--- config.mk ---
export PLATFORM = ihp-sg13g2
export DESIGN_NAME = step_enable_controller
export DESIGN_NICKNAME = d
export VERILOG_FILES = /design/src/rtl/step_ctrl_pkg.sv /design/src/rtl/button_debouncer.sv /design/src/rtl/step_enable_controller.sv
export SDC_FILE = /design/constraint.sdc
export NUM_CORES = 1
export LEC_CHECK = 0
export ABC_AREA = 1
export BUFFER_PORTS_ARGS = -buffer_cell sg13g2_buf_4
export CORE_AREA = 17 17 80 83
export CTS_CLUSTER_DIAMETER = 40
export DETAILED_ROUTE_END_ITERATION = 8
export DIE_AREA = 0 0 97 100
export PLACE_DENSITY_LB_ADDON = 0.05
export RECOVER_POWER = 25
export SYNTH_ARGS = -nofsm -noshare
export SYNTH_HDL_FRONTEND = slang
export SYNTH_SLANG_ARGS = --single-unit
--- constraint.sdc ---
create_clock -name clock -period 2.1 [get_ports clock]
set_clock_uncertainty 0.15 [all_clocks]
set_input_delay 0.105 -clock clock [delete_from_list [all_inputs] [get_ports clock]]
set_output_delay 0.105 -clock clock [all_outputs]
set_load 0.05 [all_outputs]
--- src/rtl/step_ctrl_pkg.sv ---
// Shared types and default opcode constants for the step-enable controller
// and the control-unit decoder.
package step_ctrl_pkg;

  typedef enum logic [1:0] {
    RUN          = 2'b00,
    WAIT_PRESS   = 2'b01,
    WAIT_RELEASE = 2'b10
  } state_t;

  localparam logic [5:0] OP_IN  = 6'b011101;
  localparam logic [5:0] OP_OUT = 6'b100000;
  localparam logic [5:0] OP_HLT = 6'b011100;

endpackage

--- src/rtl/button_debouncer.sv ---
// Synchronises the raw step button and accepts a level change only after it
// has been stable for DEBOUNCE_CYCLES samples; emits a strobe on a new press.
module button_debouncer #(
  parameter int SYNC_STAGES     = 2,
  parameter int DEBOUNCE_CYCLES = 16
) (
  input  logic clock,
  input  logic reset,
  input  logic raw,
  output logic level,
  output logic rise
);

  localparam int CNT_W = (DEBOUNCE_CYCLES > 1) ? $clog2(DEBOUNCE_CYCLES) : 1;

  logic [SYNC_STAGES-1:0] r_sync;
  logic [CNT_W-1:0]       r_cnt;
  logic                   r_level;
  logic                   r_rise;
  logic                   w_synced;
  logic                   w_differs;
  logic                   w_settled;

  assign w_synced  = r_sync[SYNC_STAGES-1];
  assign w_differs = (w_synced != r_level);
  assign w_settled = w_differs && (r_cnt == CNT_W'(DEBOUNCE_CYCLES - 1));

  always_ff @(posedge clock or negedge reset) begin
    if (!reset) begin
      r_sync  <= '0;
      r_cnt   <= '0;
      r_level <= 1'b0;
      r_rise  <= 1'b0;
    end else begin
      r_sync <= {r_sync[SYNC_STAGES-2:0], raw};
      // Strobe is registered together with the level so both appear in the same cycle
      r_rise <= w_settled && !r_level;
      if (w_settled) begin
        r_level <= ~r_level;
        r_cnt   <= '0;
      end else if (w_differs) begin
        r_cnt <= r_cnt + CNT_W'(1);
      end else begin
        r_cnt <= '0;
      end
    end
  end

  assign level = r_level;
  assign rise  = r_rise;

endmodule

--- src/rtl/step_enable_controller.sv ---
// Produces the CPU clock-enable pulse: free-running divider in normal
// operation, one pulse per debounced button press for step-type opcodes.
module step_enable_controller #(
  parameter int                      OPCODE_WIDTH    = 6,
  parameter logic [OPCODE_WIDTH-1:0] OP_IN           = OPCODE_WIDTH'(step_ctrl_pkg::OP_IN),
  parameter logic [OPCODE_WIDTH-1:0] OP_OUT          = OPCODE_WIDTH'(step_ctrl_pkg::OP_OUT),
  parameter logic [OPCODE_WIDTH-1:0] OP_HLT          = OPCODE_WIDTH'(step_ctrl_pkg::OP_HLT),
  parameter int                      CLOCK_DIV       = 4,
  parameter int                      SYNC_STAGES     = 2,
  parameter int                      DEBOUNCE_CYCLES = 16
) (
  input  logic                    clock,
  input  logic                    reset,
  input  logic [OPCODE_WIDTH-1:0] operation,
  input  logic                    stepMode,
  input  logic                    stepButton,
  output logic                    cpuEnable,
  output logic                    waitingStep,
  output logic                    buttonLevel
);

  import step_ctrl_pkg::*;

  localparam int DIV_W = (CLOCK_DIV > 1) ? $clog2(CLOCK_DIV) : 1;

  state_t           r_state;
  state_t           w_next_state;
  logic [DIV_W-1:0] r_div;
  logic [DIV_W-1:0] w_next_div;
  logic             w_step_op;
  logic             w_terminal;
  logic             w_enable;
  logic             w_waiting;
  logic             w_level;
  logic             w_rise;

  button_debouncer #(
    .SYNC_STAGES    (SYNC_STAGES),
    .DEBOUNCE_CYCLES(DEBOUNCE_CYCLES)
  ) u_debouncer (
    .clock(clock),
    .reset(reset),
    .raw  (stepButton),
    .level(w_level),
    .rise (w_rise)
  );

  assign w_step_op  = (operation == OP_IN) || (operation == OP_OUT) ||
                      (operation == OP_HLT) || stepMode;
  assign w_terminal = (r_div == DIV_W'(CLOCK_DIV - 1));

  always_ff @(posedge clock or negedge reset) begin
    if (!reset) begin
      r_state <= RUN;
      r_div   <= '0;
    end else begin
      r_state <= w_next_state;
      r_div   <= w_next_div;
    end
  end

  // The divider only advances in RUN; both wait states park it at zero.
  always_comb begin
    w_next_state = r_state;
    w_next_div   = '0;
    w_enable     = 1'b0;
    w_waiting    = 1'b0;
    case (r_state)
      RUN: begin
        if (w_terminal) begin
          if (w_step_op) begin
            w_next_state = WAIT_PRESS;
          end else begin
            w_enable = 1'b1;
          end
        end else begin
          w_next_div = r_div + DIV_W'(1);
        end
      end
      WAIT_PRESS: begin
        w_waiting = 1'b1;
        if (w_rise) begin
          w_enable     = 1'b1;
          w_next_state = WAIT_RELEASE;
        end
      end
      WAIT_RELEASE: begin
        if (!w_level) begin
          w_next_state = RUN;
        end
      end
      default: begin
        w_next_state = RUN;
      end
    endcase
  end

  // Gating with reset keeps the outputs quiet during reset even when every cycle is terminal.
  assign cpuEnable   = reset && w_enable;
  assign waitingStep = reset && w_waiting;
  assign buttonLevel = w_level;

endmodule

--- ihp-sg13g2_excerpts/config.mk ---
# Some lines of ihp-sg13g2/config.mk
# The design's config.mk overrides what is set with ?=.
export DONT_USE_CELLS += \
sg13g2_lgcp_1 \
sg13g2_sighold \
sg13g2_slgcp_1 \
sg13g2_dfrbp_2
export IO_PLACER_V ?= Metal2
export IO_PLACER_H ?= Metal3
export CORE_MARGIN ?= 17.5
export PLACE_DENSITY ?= 0.65
export MIN_ROUTING_LAYER    ?= Metal2
export MAX_ROUTING_LAYER    ?= Metal5
--- ihp-sg13g2_excerpts/tech.lef ---
# Some lines of ihp-sg13g2/lef/sg13g2_tech.lef
LAYER Metal2
  TYPE ROUTING ;
  DIRECTION VERTICAL ;
  PITCH 0.48 ;
  WIDTH 0.20 ;
END Metal2
LAYER Metal3
  TYPE ROUTING ;
  DIRECTION HORIZONTAL ;
  PITCH 0.42 ;
  WIDTH 0.20 ;
END Metal3
LAYER Metal4
  TYPE ROUTING ;
  DIRECTION VERTICAL ;
  PITCH 0.48 ;
  WIDTH 0.20 ;
END Metal4
LAYER Metal5
  TYPE ROUTING ;
  DIRECTION HORIZONTAL ;
  PITCH 0.42 ;
  WIDTH 0.20 ;
END Metal5
# Some lines of ihp-sg13g2/lef/sg13g2_stdcell.lef
SITE CoreSite
  CLASS CORE ;
  SIZE 0.48 BY 3.78 ;
END CoreSite
--- ihp-sg13g2_excerpts/setRC.tcl ---
# Some lines of ihp-sg13g2/setRC.tcl
# Resistance in kohm and capacitance in pF, per um of wire. Final timing uses extracted values instead.
set_layer_rc -layer Metal2 -resistance 2.53519E-03 -capacitance 1.69121E-04
set_layer_rc -layer Metal3 -resistance 1.54329E-03 -capacitance 1.82832E-04
set_layer_rc -layer Metal4 -resistance 6.31424E-04 -capacitance 1.66454E-04
set_layer_rc -layer Metal5 -resistance 6.84051E-04 -capacitance 8.57431E-05
set_wire_rc -signal -resistance 2.07259E-03 -capacitance 1.73072E-04
set_wire_rc -clock -resistance 2.48603E-03 -capacitance 1.44812E-04
--- ihp-sg13g2_excerpts/cells.lib ---
/* Parts of the Liberty data used for synthesis and timing (excerpt, values as in the source). It
   holds, for a selection of cell families, the type with the most total area after synthesis (run
   1). Some cells of the worst setup path after synthesis (run 1) are included. Some of that path's
   arcs have their delay table, with only the index points near the path's slews and loads. Where
   several tables fit an arc's edges, the slowest sets its delay; tables that set no delay on this
   path are left out. Everything else is left out. */
/* ihp-sg13g2/lib/sg13g2_stdcell_typ_1p20V_25C.lib */
library (sg13g2_stdcell_typ_1p20V_25C) {
  delay_model : table_lookup;
  capacitive_load_unit (1,pf);
  leakage_power_unit : "1pW";
  time_unit : "1ns";
  voltage_unit : "1V";
  nom_temperature : 25;
  nom_voltage : 1.2;
  operating_conditions (sg13g2_stdcell_typ_1p20V_25C) {
    process : 1;
    temperature : 25;
    voltage : 1.2;
  }
  lu_table_template (TIMING_DELAY_7x7ds1) {
    variable_1 : input_net_transition;
    variable_2 : total_output_net_capacitance;
  }
  cell (sg13g2_and2_1) {
    area : 9.072;
    pin (X) {
      direction : "output";
      function : "(A*B)";
      max_capacitance : 0.3;
      timing () {
        related_pin : "A";
        timing_sense : positive_unate;
        timing_type : combinational;
        cell_rise (TIMING_DELAY_7x7ds1) {
          index_1 ("0.0186, 0.0966, 0.174");
          index_2 ("0.0234, 0.039, 0.0648, 0.108");
          values ( \
            "0.135082, 0.178785, 0.250414, 0.370133", \
            "0.168245, 0.211872, 0.283658, 0.403311", \
            "0.190195, 0.234048, 0.305842, 0.425474" \
          );
        }
      }
    }
    pin (A) {
      direction : "input";
      capacitance : 0.00254256;
      rise_capacitance : 0.00254437;
      fall_capacitance : 0.00254074;
    }
    pin (B) {
      direction : "input";
      capacitance : 0.00253612;
      rise_capacitance : 0.0025895;
      fall_capacitance : 0.00248274;
    }
  }
  cell (sg13g2_dfrbpq_1) {
    area : 48.9888;
    cell_leakage_power : 510.516;
    pin (Q) {
      direction : "output";
      function : "IQ";
      max_capacitance : 0.3;
      timing () {
        related_pin : "CLK";
        timing_sense : non_unate;
        timing_type : rising_edge;
        cell_rise (TIMING_DELAY_7x7ds1) {
          index_1 ("0.0186, 0.0966, 0.174");
          index_2 ("0.001, 0.0234");
          values ( \
            "0.156312, 0.221556", \
            "0.193883, 0.259702", \
            "0.219552, 0.28525" \
          );
        }
      }
    }
    pin (CLK) {
      direction : "input";
      capacitance : 0.00276968;
      rise_capacitance : 0.00296935;
      fall_capacitance : 0.00253673;
    }
    pin (D) {
      direction : "input";
      capacitance : 0.00141962;
      rise_capacitance : 0.00140953;
      fall_capacitance : 0.00142972;
    }
    pin (RESET_B) {
      direction : "input";
      capacitance : 0.00508666;
      rise_capacitance : 0.00509659;
      fall_capacitance : 0.00507838;
    }
    ff (IQ,IQN) {
      clear : "RESET_B'";
      clocked_on : "CLK";
      next_state : "D";
    }
  }
  cell (sg13g2_inv_1) {
    area : 5.4432;
    cell_leakage_power : 63.0032;
    pin (Y) {
      direction : "output";
      function : "!(A)";
      max_capacitance : 0.3;
    }
    pin (A) {
      direction : "input";
      capacitance : 0.00286745;
      rise_capacitance : 0.0029192;
      fall_capacitance : 0.00281571;
    }
  }
  cell (sg13g2_inv_2) {
    area : 7.2576;
    pin (Y) {
      direction : "output";
      function : "!(A)";
      max_capacitance : 0.6;
      timing () {
        related_pin : "A";
        timing_sense : negative_unate;
        timing_type : combinational;
        cell_fall (TIMING_DELAY_7x7ds1) {
          index_1 ("0.0186, 0.0966, 0.174");
          index_2 ("0.001, 0.0468");
          values ( \
            "0.0173028, 0.0716669", \
            "0.0342181, 0.117249", \
            "0.0429622, 0.15119" \
          );
        }
      }
    }
    pin (A) {
      direction : "input";
      capacitance : 0.00567488;
      rise_capacitance : 0.0057764;
      fall_capacitance : 0.00557335;
    }
  }
  cell (sg13g2_nand2_1) {
    area : 7.2576;
    cell_leakage_power : 81.2456;
    pin (Y) {
      direction : "output";
      function : "!(A*B)";
      max_capacitance : 0.3;
      timing () {
        related_pin : "A";
        timing_sense : negative_unate;
        timing_type : combinational;
        cell_fall (TIMING_DELAY_7x7ds1) {
          index_1 ("0.0966, 0.174, 0.3294");
          index_2 ("0.001, 0.0234");
          values ( \
            "0.0529312, 0.165599", \
            "0.0657727, 0.201198", \
            "0.083334, 0.257155" \
          );
        }
      }
    }
    pin (A) {
      direction : "input";
      capacitance : 0.00288593;
      rise_capacitance : 0.00292764;
      fall_capacitance : 0.00284422;
    }
    pin (B) {
      direction : "input";
      capacitance : 0.00297812;
      rise_capacitance : 0.00309603;
      fall_capacitance : 0.0028602;
    }
  }
  cell (sg13g2_nor2_2) {
    area : 10.8864;
    pin (Y) {
      direction : "output";
      function : "!(A+B)";
      max_capacitance : 0.3;
      timing () {
        related_pin : "B";
        timing_sense : negative_unate;
        timing_type : combinational;
        cell_rise (TIMING_DELAY_7x7ds1) {
          index_1 ("0.0186, 0.0966, 0.174");
          index_2 ("0.001, 0.0234, 0.039");
          values ( \
            "0.0310609, 0.0993172, 0.144975", \
            "0.0515849, 0.133242, 0.179925", \
            "0.062146, 0.161613, 0.212425" \
          );
        }
      }
    }
    pin (A) {
      direction : "input";
      capacitance : 0.00580332;
      rise_capacitance : 0.0057576;
      fall_capacitance : 0.00584904;
    }
    pin (B) {
      direction : "input";
      capacitance : 0.00560432;
      rise_capacitance : 0.00575112;
      fall_capacitance : 0.00545751;
    }
  }
  cell (sg13g2_nor3_1) {
    area : 9.072;
    cell_leakage_power : 95.0841;
    pin (Y) {
      direction : "output";
      function : "!(A+B+C)";
      max_capacitance : 0.3;
    }
    pin (A) {
      direction : "input";
      capacitance : 0.00301098;
      rise_capacitance : 0.00297013;
      fall_capacitance : 0.00305182;
    }
    pin (B) {
      direction : "input";
      capacitance : 0.00302226;
      rise_capacitance : 0.00301265;
      fall_capacitance : 0.00303188;
    }
    pin (C) {
      direction : "input";
      capacitance : 0.00289876;
      rise_capacitance : 0.00297618;
      fall_capacitance : 0.00282134;
    }
  }
  cell (sg13g2_o21ai_1) {
    area : 9.072;
    cell_leakage_power : 126.64;
    pin (Y) {
      direction : "output";
      function : "!((A1+A2)*B1)";
      max_capacitance : 0.3;
      timing () {
        related_pin : "B1";
        timing_sense : negative_unate;
        timing_type : combinational;
        when : "(!A1 * A2)";
        cell_rise (TIMING_DELAY_7x7ds1) {
          index_1 ("0.0186, 0.0966");
          index_2 ("0.039, 0.0648, 0.108");
          values ( \
            "0.156151, 0.242507, 0.386914", \
            "0.200681, 0.287231, 0.43188" \
          );
        }
      }
    }
    pin (A1) {
      direction : "input";
      capacitance : 0.00337155;
      rise_capacitance : 0.00346418;
      fall_capacitance : 0.00327892;
    }
    pin (A2) {
      direction : "input";
      capacitance : 0.0033406;
      rise_capacitance : 0.00352754;
      fall_capacitance : 0.00315366;
    }
    pin (B1) {
      direction : "input";
      capacitance : 0.00320963;
      rise_capacitance : 0.00329962;
      fall_capacitance : 0.00311964;
    }
  }
}
The excerpt's cells in the synthesized netlist (run 1)

Instances and area:

| cell type                    | number | total area (um2) |
|---|---|---|
| dfrbpq_1                     | 12     | 587.9 |
| nor3_1                       | 7      | 63.5 |
| nand2_1                      | 7      | 50.8 |
| inv_1                        | 7      | 38.1 |
| inv_2                        | 4      | 29.0 |
| o21ai_1                      | 3      | 27.2 |
| nor2_2                       | 2      | 21.8 |
| and2_1                       | 1      | 9.1 |
| types not in the excerpt (9) | 22     | 206.8 |
| total                        | 65     | 1034.2 |

Worst setup path after synthesis (run 1), arc by arc

Ideal clock, no wire load.

Path type: register -> output
Launch clock arrival: 0.0000 ns

Arc by arc:

| cell type | arc    | transitions | input slew (ns) | output load (pF) | cell delay (ns) | arrival at the output (ns) |
|---|---|---|---|---|---|---|
| dfrbpq_1  | CLK->Q | rise->rise  | 0.0000          | 0.0204           | 0.2039          | 0.2039 |
| inv_2     | A->Y   | rise->fall  | 0.0918          | 0.0083           | 0.0461          | 0.2500 |
| nor2_2    | B->Y   | fall->rise  | 0.0314          | 0.0057           | 0.0491          | 0.2990 |
| and2_1    | A->X   | rise->rise  | 0.0470          | 0.0529           | 0.2295          | 0.5286 |
| nand2_1   | A->Y   | rise->fall  | 0.2235          | 0.0031           | 0.0853          | 0.6139 |
| o21ai_1   | B1->Y  | fall->rise  | 0.0644          | 0.0500           | 0.2192          | 0.8330 |

Arrival: 0.8330 ns
Required time: 1.8450 ns
Setup slack: 1.0120 ns

==> results.cfg, run 1 <==
[routing]
wl_metal3_um = 759
ant_nets = 0
drt-initial-drc-count = 10
metal4_length_um = 0
drt-metal2-wl_um = 826
via_count = 433
wl_per_cell_um = 19.1
drtPass1Iterations = 4
drt-vias-per-instance = 5.22
wl_um = 1590
top_layer_used = Metal3
drc = 0

[cells_and_area]
seq_area_um2 = 588
n_antenna_cell = 0
mostFrequentLayoutCells = dfrbpq_1 (12), buf_4 (10)
fillerInstances = 255
multiInputGateArea_um2 = 357
area_delta_synth_final_pct = 22.6
layout.nets = 95
drive_gt1_frac = 0.301
final_common_cell = dfrbpq_1
fin_util = 0.336

[global_route]
grt_pass1_wl_um = 2810
gr-total-overflow = 0
grt_max_degree = 9
antenna_found_initial = 0
grt_pass1_vias = 465
grtUsageTotal = 0.0274

[yosys]
syn_area_um2 = 1030
yosys_warnings = 1
yosysSeqAreaShare = 0.568
synthDistinctLibCells = 17
ys_ff_latch = 12
yosysTopAreaCell = dfrbpq_1
synth_top_area_share = 0.568
synth_fp_nets = 75
syn_inst = 65
syn_area_per_cell_um2 = 15.9
synthTopCellsByArea = dfrbpq_1 (57%), nor3_1 (6.1%), nand2_1 (4.9%), nor2_1 (4.9%), nand2_2 (4.2%)

[clocking]
cts_resized = 0
ctsRootBufferMaster = buf_2
htreeDepth = 1
cts.sinks = 12
clock_path_buffers = 2
numCtsBuffers = 3
cts_tree = built
clkTransAtPathRegs_ns = 0.06
clock_latency_ns = 0.16

[place]
port_buffers = 12
place_congestion = 0.462
dp_hpwl_um = 1310
detailedPlace.worstSlack_ns = 1.02

[power]
p_leak_nw = 161
p_per_area_nw_per_um2 = 439
p_total_uw = 557
max-vdd-ir-drop_mv = 3.01

[setup_path]
r2r-end = r_state[0]$_DFFE_PN0P_
cp_data_arrival_time_ns = 1.28
critPathMaxFanout = 8
reg2reg_from = r_div[0]$_DFF_PN0_
r2r_slack_ns = 1.16
critPathLaunchType = primary input
crit_type = primary input to output port
required_ns = 1.85
worstSetupEndpointType = output port
reg2regPathDepth = 5

[timing]
fmax_mhz = 650
tightest_slew_ns = 0.202
report.final.slew_viol_count = 0
fin_crit_ns = 1.54
drv_fanout = 0
hold_violations = 0
setup-tns-final_ns = 0
finalCritPeriodShare = 0.733
worst_slack_ns = 0.562
max_slew_margin = 0.919
rsz0062_at_grt = no
setup_viol = 0

[floorplanning]
num_tap_cells = 0
die_w_um = 97
io_pins = 13
rows = 16
start_util = 0.274
fp.dieArea_um2 = 9700
die_y_um = 100
core_um2 = 3770

[worst_hold_path]
hold_start = u_debouncer.r_sync[0]$_DFF_PN0_
hold_path.class = register to register
hold_path_end = u_debouncer.r_sync[1]$_DFF_PN0_
holdPathStages = 0

[run_status]
status = finished clean

[flow_run]
cap_violations = 0
[layer usage]
layer | GRT usage | vias to the layer above
Metal2 | 0.0666 | 184
Metal4 | 0 | 0
Metal3 | 0.0460 | 0
Metal1 | - | 249
Metal5 | 0 | -
[cells by family after synthesis]
| group | count (synthesis) | synth area share |
|---|---|---|
| and+or+nand+nor | 35 | 0.296 |
| buffers and inverters | 13 | 0.0860 |
| DFF | 12 | 0.568 |
| AOI/OAI and AO/OA | 4 | 0.0351 |
| xor gates and xnor gates | 1 | 0.0140 |
[worst max-delay path, cell delays in order]
cell and delay, ns:
dlygate4sd3_1 0.34, buf_1 0.19, buf_1 0.24, and2_1 0.15, nand2_1 0.05, o21ai_1 0.05, buf_4 0.15
[how the worst max path moves through the flow]
| stage | startpoint | depth (start not counted) | slack [ns] | endpoint |
|---|---|---|---|---|
| after floorplan | r_state[0]$_DFFE_PN0P_ | 5 | 1.01 | cpuEnable |
| after global placement | reset | 6 | 1.03 | cpuEnable |
| after detailed placement | reset | 6 | 1.02 | cpuEnable |
| after CTS | reset | 7 | 0.65 | cpuEnable |
| after global routing | reset | 7 | 0.46 | cpuEnable |
| final | reset | 7 | 0.56 | cpuEnable |
[through the flow]
| stage | cell area (um^2) | hold slack (ns) | cells |
|---|---|---|---|
| finish | 1270 | 0.0533 | 83 |
| global route | 1270 | 0.0654 | 83 |
| CTS | 1280 | 0.0562 | 83 |
| detailed placement | 1220 | 0.0391 | 78 |
| global placement | 1220 | 0.0378 | 78 |
| floorplan | 1030 | -0.0128 | 65 |
[synth_stat cells]
cell	instances
nor2_2	2
nand2b_1	1
o21ai_1	3
inv_4	2
nor2b_1	1
nor3_1	7
nor2_1	7
and2_1	1
nand2_2	4
dfrbpq_1	12
inv_2	4
nand3_1	4
nand2_1	7
xnor2_1	1
a21oi_1	1
inv_1	7
and3_1	1
[power breakdown]
part | total [mW] | switching, mW | internal (mW)
combinational | 0.108 | 0.0577 | 0.0506
clock | 0.0712 | 0.0425 | 0.0286
sequential | 0.377 | 0.0256 | 0.352
total | 0.557 | 0.126 | 0.431
[state kept, by name (all words and copies together), names as in the netlist]
register            count
u_debouncer.r_cnt       4
r_div                   2
r_state                 2
u_debouncer.r_sync      2
u_debouncer.level       1
u_debouncer.rise        1
[repair_timing]
action / 4_1_cts / 5_1_grt
hold buffers: 2 / 0
setup buffers: 0 / 0
hold endpoints to repair: 2 / 0
[cell type report]
type | instances | share of cell area
sequential | 12 | 0.464
multi-input combinational | 40 | 0.282
timing repair buffer | 15 | 0.163
inverter | 13 | 0.0701
clock buffer | 3 | 0.0215
No activity file was read; power rests on OpenSTA's default activity.
==> run 2: changes to the inputs <==
- clock period: 2.1 -> 1.6 ns (I/O delays scaled with it)
==> results.cfg, run 2 (same netlist as run 1, synthesis figures left out) <==
[run_status]
status = finished clean

[cells_and_area]
n_antenna_cell = 0
area_delta_synth_final_pct = 23.5
final_common_cell = dfrbpq_1
top_register = u_debouncer.r_cnt
layout.nets = 95
fin_util = 0.338
fin_area_um2 = 1280
drive_gt1_frac = 0.325
fillerInstances = 249
largest_register_ffs = 4
mostFrequentLayoutCells = dfrbpq_1 (12), buf_4 (11)

[clocking]
cts_tree = built
clock_latency_ns = 0.16
numCtsBuffers = 3
cts_setup_buffers = 0
cts.sinks = 12
htreeDepth = 1
clkTransAtPathRegs_ns = 0.06
clock_path_buffers = 2
ctsRootBufferMaster = buf_2

[timing]
fin_crit_ns = 1.28
fmax_mhz = 779
max_slew_margin = 0.921
holdWs_ns = 0.0547
finalCritPeriodShare = 0.802
setup-tns-final_ns = 0
hold_violations = 0
tightest_slew_ns = 0.197
setup_viol = 0
report.final.slew_viol_count = 0
drv_fanout = 0
rsz0062_at_grt = no

[floorplanning]
die_y_um = 100
core_um2 = 3770
die_w_um = 97
start_util = 0.274
fp.dieArea_um2 = 9700
rows = 16
io_pins = 13
num_tap_cells = 0

[power]
p_per_area_nw_per_um2 = 572
p_leak_nw = 163
max-vdd-ir-drop_mv = 3.45
p_total_uw = 731

[routing]
drt-metal2-wl_um = 810
wl_per_cell_um = 18.4
ant_nets = 0
drt-vias-per-instance = 5.10
wl_metal3_um = 717
via_count = 423
drc = 0
drt-initial-drc-count = 18
metal4_length_um = 0
drtPass1Iterations = 4
top_layer_used = Metal3
wl_um = 1530

[setup_path]
required_ns = 1.37
crit_path_cell_trace = dlygate4sd3_1, buf_4, buf_2, nand3_1, o21ai_1, buf_4
crit_slowest_cell = dlygate4sd3_1
crit_top_cell = buf_4
cp_slowest_stage_delay_ns = 0.35
r2r_slack_ns = 0.66
crit_type = primary input to output port
critPathMaxFanout = 8
worstSetupEndpointType = output port
cp_data_arrival_time_ns = 1.05
critPathLaunchType = primary input

[place]
port_buffers = 12
dpl-instance-area_um2 = 1220
place_congestion = 0.459
dp_hpwl_um = 1250

[flow_run]
cap_violations = 0

[global_route]
grt_max_degree = 9
grt_pass1_vias = 461
grt_pass1_wl_um = 2560
antenna_found_initial = 0
gr-total-overflow = 0
grtUsageTotal = 0.0264

[worst_hold_path]
hold_path.class = register to register
-- run 2: changes by cell type in the layout (fill, tap and decap cells not counted) --
| cell | delta |
|---|---|
| buf_2 | +1 |
| buf_4 | +1 |
| buf_1 | -2 |
-- run 2: final cells by class --
cell class	instances	area (um^2)	share of cell area
repair buffers	15	216	0.169
clock buffers	3	27.2	0.0213
flip-flops and latches	12	588	0.460
multi-input cells	40	357	0.280
inverters	13	88.9	0.0696
-- run 2: layer usage --
metal   global-route usage  up-vias
Metal1                   -      248
Metal2              0.0650      175
Metal3              0.0437        0
Metal4                   0        0
Metal5                   0        -
-- run 2: final timing paths --
path / cells after the start / end / startpoint
setup / recovery: 6 / cpuEnable / reset
hold / removal: 0 / u_debouncer.r_sync[1]$_DFF_PN0_ / u_debouncer.r_sync[0]$_DFF_PN0_
setup reg to reg: 5 / r_state[1]$_DFFE_PN0P_ / r_div[0]$_DFF_PN0_
hold reg to reg: 0 / u_debouncer.r_sync[1]$_DFF_PN0_ / u_debouncer.r_sync[0]$_DFF_PN0_
max in group asynchronous: 3 / r_div[1]$_DFF_PN0_ / reset
min in group asynchronous: 2 / u_debouncer.r_cnt[2]$_DFF_PN0_ / reset
-- run 2: report_power, final --
part / internal, mW / switching, mW
clock network: 0.0374 / 0.0547
logic: 0.0676 / 0.0752
registers: 0.462 / 0.0337
total: 0.567 / 0.164
-- run 2: timing repair --
action,CTS,global route
hold buffers,2,0
hold endpoints to repair,7,0
gates resized for setup,0,0
-- run 2: worst max-delay path: cells and delay by family --
kind | cells | cell delay (ns)
compound gates | 1 | 0.11
simple gates | 1 | 0.10
buf+inv | 4 | 0.76
-- run 2: stage by stage --
stage          setup slack, ns  cells
6_report                 0.316     83
5_1_grt                  0.247     83
4_1_cts                  0.304     83
3_5_place_dp             0.669     78
3_3_place_gp             0.633     78
2_1_floorplan            0.537     65
==> run 3: changes to the inputs <==
- ABC_AREA: 1 -> 0
- clock period: 1.6 -> 1.05 ns (I/O delays scaled with it)
==> results.cfg, run 3 <==
[run_status]
status = finished clean

[routing]
ant_nets = 0
wl_per_cell_um = 21.7
drt-vias-per-instance = 5.53
drc = 0
via_count = 420
metal4_length_um = 0
wl_metal3_um = 655
drt-initial-drc-count = 13
wl_um = 1650
drtPass1Iterations = 2
drt-metal2-wl_um = 991

[timing]
report.final.slew_viol_count = 0
setup-tns-final_ns = 0
rsz0062_at_grt = yes
fmax_mhz = 955
tightest_slew_ns = 0.208
max_slew_margin = 0.917
fin_crit_ns = 1.05
holdWs_ns = 0.0224
finalCritPeriodShare = 0.997
hold_violations = 0
drv_fanout = 0
setup_viol = 0

[cells_and_area]
area_delta_synth_final_pct = 30.5
top_register = u_debouncer.r_cnt
fin_util = 0.343
largest_register_ffs = 4
layout.nets = 88
n_antenna_cell = 0
mostFrequentLayoutCells = buf_4 (10), dfrbpq_1 (10), buf_1 (7)
multiInputGateArea_um2 = 379
fillerInstances = 254
seq_area_um2 = 591
drive_gt1_frac = 0.303

[power]
p_total_mw = 1.18
switching_share = 0.209
clkPwrFrac = 0.123
p_leak_nw = 161
intPower_uw = 934
power_switching_uw = 247
max-vdd-ir-drop_mv = 4.54
pwr-share-seq = 0.635
p_per_area_nw_per_um2 = 911
combPwrFrac = 0.243

[yosys]
yosys_warnings = 1
synth_fp_nets = 61
ys_ff_latch = 12
synthDistinctLibCells = 22
synth_top_area_share = 0.592
syn_area_per_cell_um2 = 19.5
synth_common_cells = dfrbpq_1 (12), nor2_1 (5), nor3_1 (4)
syn_inst = 51
synthFlopType = dfrbpq_1
yosysMostFrequentCell = dfrbpq_1
synthTopCellsByArea = dfrbpq_1 (59%), xnor2_1 (4.4%), nor2_1 (3.7%), nor3_1 (3.7%), a221oi_1 (2.9%)
yosysTopAreaCell = dfrbpq_1
syn_area_um2 = 992
yosysSeqAreaShare = 0.592

[setup_path]
reg2regPathDepth = 8
crit_type = register to output port
cp_slowest_stage_delay_ns = 0.21
worstSetupEndpointType = output port
r2r_slack_ns = 0.05
critPathMaxFanout = 2
cp_data_arrival_time_ns = 0.84
required_ns = 0.85
reg2reg_from = r_state[0]$_DFFE_PN0P_
critPathLaunchType = register
crit_slowest_cell = dfrbpq_2
crit_path_cell_trace = nor2b_2, and2_2, and2_1, a21o_1, buf_8
r2r-end = r_state[1]$_DFFE_PN0P_

[floorplanning]
die_w_um = 97
start_util = 0.263
rows = 16
core_um2 = 3770
die_y_um = 100
io_pins = 13
fp.dieArea_um2 = 9700
num_tap_cells = 0

[place]
dp_hpwl_um = 1180
port_buffers = 12
place_congestion = 0.461

[global_route]
grt_pass1_wl_um = 2740
grt_max_degree = 8
grtUsageTotal = 0.0277
gr-total-overflow = 0
antenna_found_initial = 0
grt_pass1_vias = 473

[clocking]
ctsRootBufferMaster = buf_2
cts_tree = built
clock_latency_ns = 0.16
numCtsBuffers = 3
htreeDepth = 1
cts.sinks = 12
clkTransAtPathRegs_ns = 0.06
clock_path_buffers = 2

[worst_hold_path]
hold_path.class = primary input to register
hold_start = stepMode
holdPathStages = 4
hold_path_end = r_state[0]$_DFFE_PN0P_

[flow_run]
cap_violations = 0
[run 3: cell types whose count changed after synthesis, moves of 2 or more]
| cell | delta |
|---|---|
| inv_1 | -4 |
| nand3_1 | -2 |
| nor3_1 | -3 |
| inv_2 | -4 |
| nor2_2 | -2 |
| o21ai_1 | -2 |
| nor2_1 | -2 |
| xnor2_1 | +2 |
| nand2_2 | -4 |
| xor2_1 | +2 |
| nand2_1 | -5 |
| a221oi_1 | +2 |
[run 3: kinds of logic (layout without fill, tap and decap cells)]
logic type / after synthesis / in the layout / synth area share
AND/OR/NAND/NOR: 24 / 24 / 0.236
flip-flops: 12 / 12 / 0.592
buffers and inverters: 4 / 29 / 0.0274
XOR/XNOR: 5 / 5 / 0.0731
AO/OA/AOI/OAI: 6 / 6 / 0.0713
[run 3: power groups by stage]
stage | clock [mW] | combinational, mW | sequential (mW)
after floorplan | 0 | 0.142 | 0.758
final | 0.145 | 0.287 | 0.749
after global placement | 0 | 0.212 | 0.767
after CTS | 0.154 | 0.287 | 0.745
after detailed placement | 0 | 0.202 | 0.768
after global routing | 0.171 | 0.323 | 0.753
[run 3: worst max-delay path by stage]
stage	start	to	slack [ns]	cells after the start
after global placement	r_state[0]$_DFFE_PN0P_	cpuEnable	0.11	5
after global routing	r_state[0]$_DFFE_PN0P_	cpuEnable	-0.07	5
after floorplan	r_state[0]$_DFFE_PN0P_	cpuEnable	0.02	4
final	r_state[0]$_DFFE_PN0P_	cpuEnable	0.003	5
after CTS	r_state[0]$_DFFE_PN0P_	cpuEnable	-0.004	5
after detailed placement	r_state[0]$_DFFE_PN0P_	cpuEnable	0.08	5
[run 3: routing by layer]
metal | up-vias | global-route usage | part of all wire
Metal5 | - | 0 | 0
Metal1 | 235 | - | -
Metal3 | 0 | 0.0418 | 0.40
Metal4 | 0 | 0 | 0
Metal2 | 185 | 0.0741 | 0.60
[run 3: metrics by stage]
| stage | setup slack (ns) | area, um^2 | cells |
|---|---|---|---|
| after floorplan | 0.0199 | 994 | 51 |
| after global placement | 0.106 | 1180 | 64 |
| after detailed placement | 0.0815 | 1180 | 64 |
| after CTS | -0.00362 | 1310 | 77 |
| after global routing | -0.0730 | 1300 | 76 |
| final | 0.00284 | 1300 | 76 |
[run 3: area by class of cell]
class	count	share of cell area
flip-flops and latches	12	0.457
multi-input cells	35	0.293
repair buffers	22	0.209
clock buffers	3	0.0210
inverters	4	0.0210
[run 3: repair_timing]
item | 4_1_cts | 5_1_grt
hold buffers | 2 | 0
pin swaps | 0 | 2
endpoints found under the setup margin | 1 | 3
endpoints found under the hold margin | 6 | 0
gates resized for setup | 3 | 1
setup buffers | 8 | 0
[run 3: critical path: cells and delay by family, from the launching register on]
family	cells	cell delay, ns
and+or+nand+nor	3	0.30
AOI/OAI and AO/OA	1	0.08
DFF	1	0.21
buffers and inverters	1	0.09
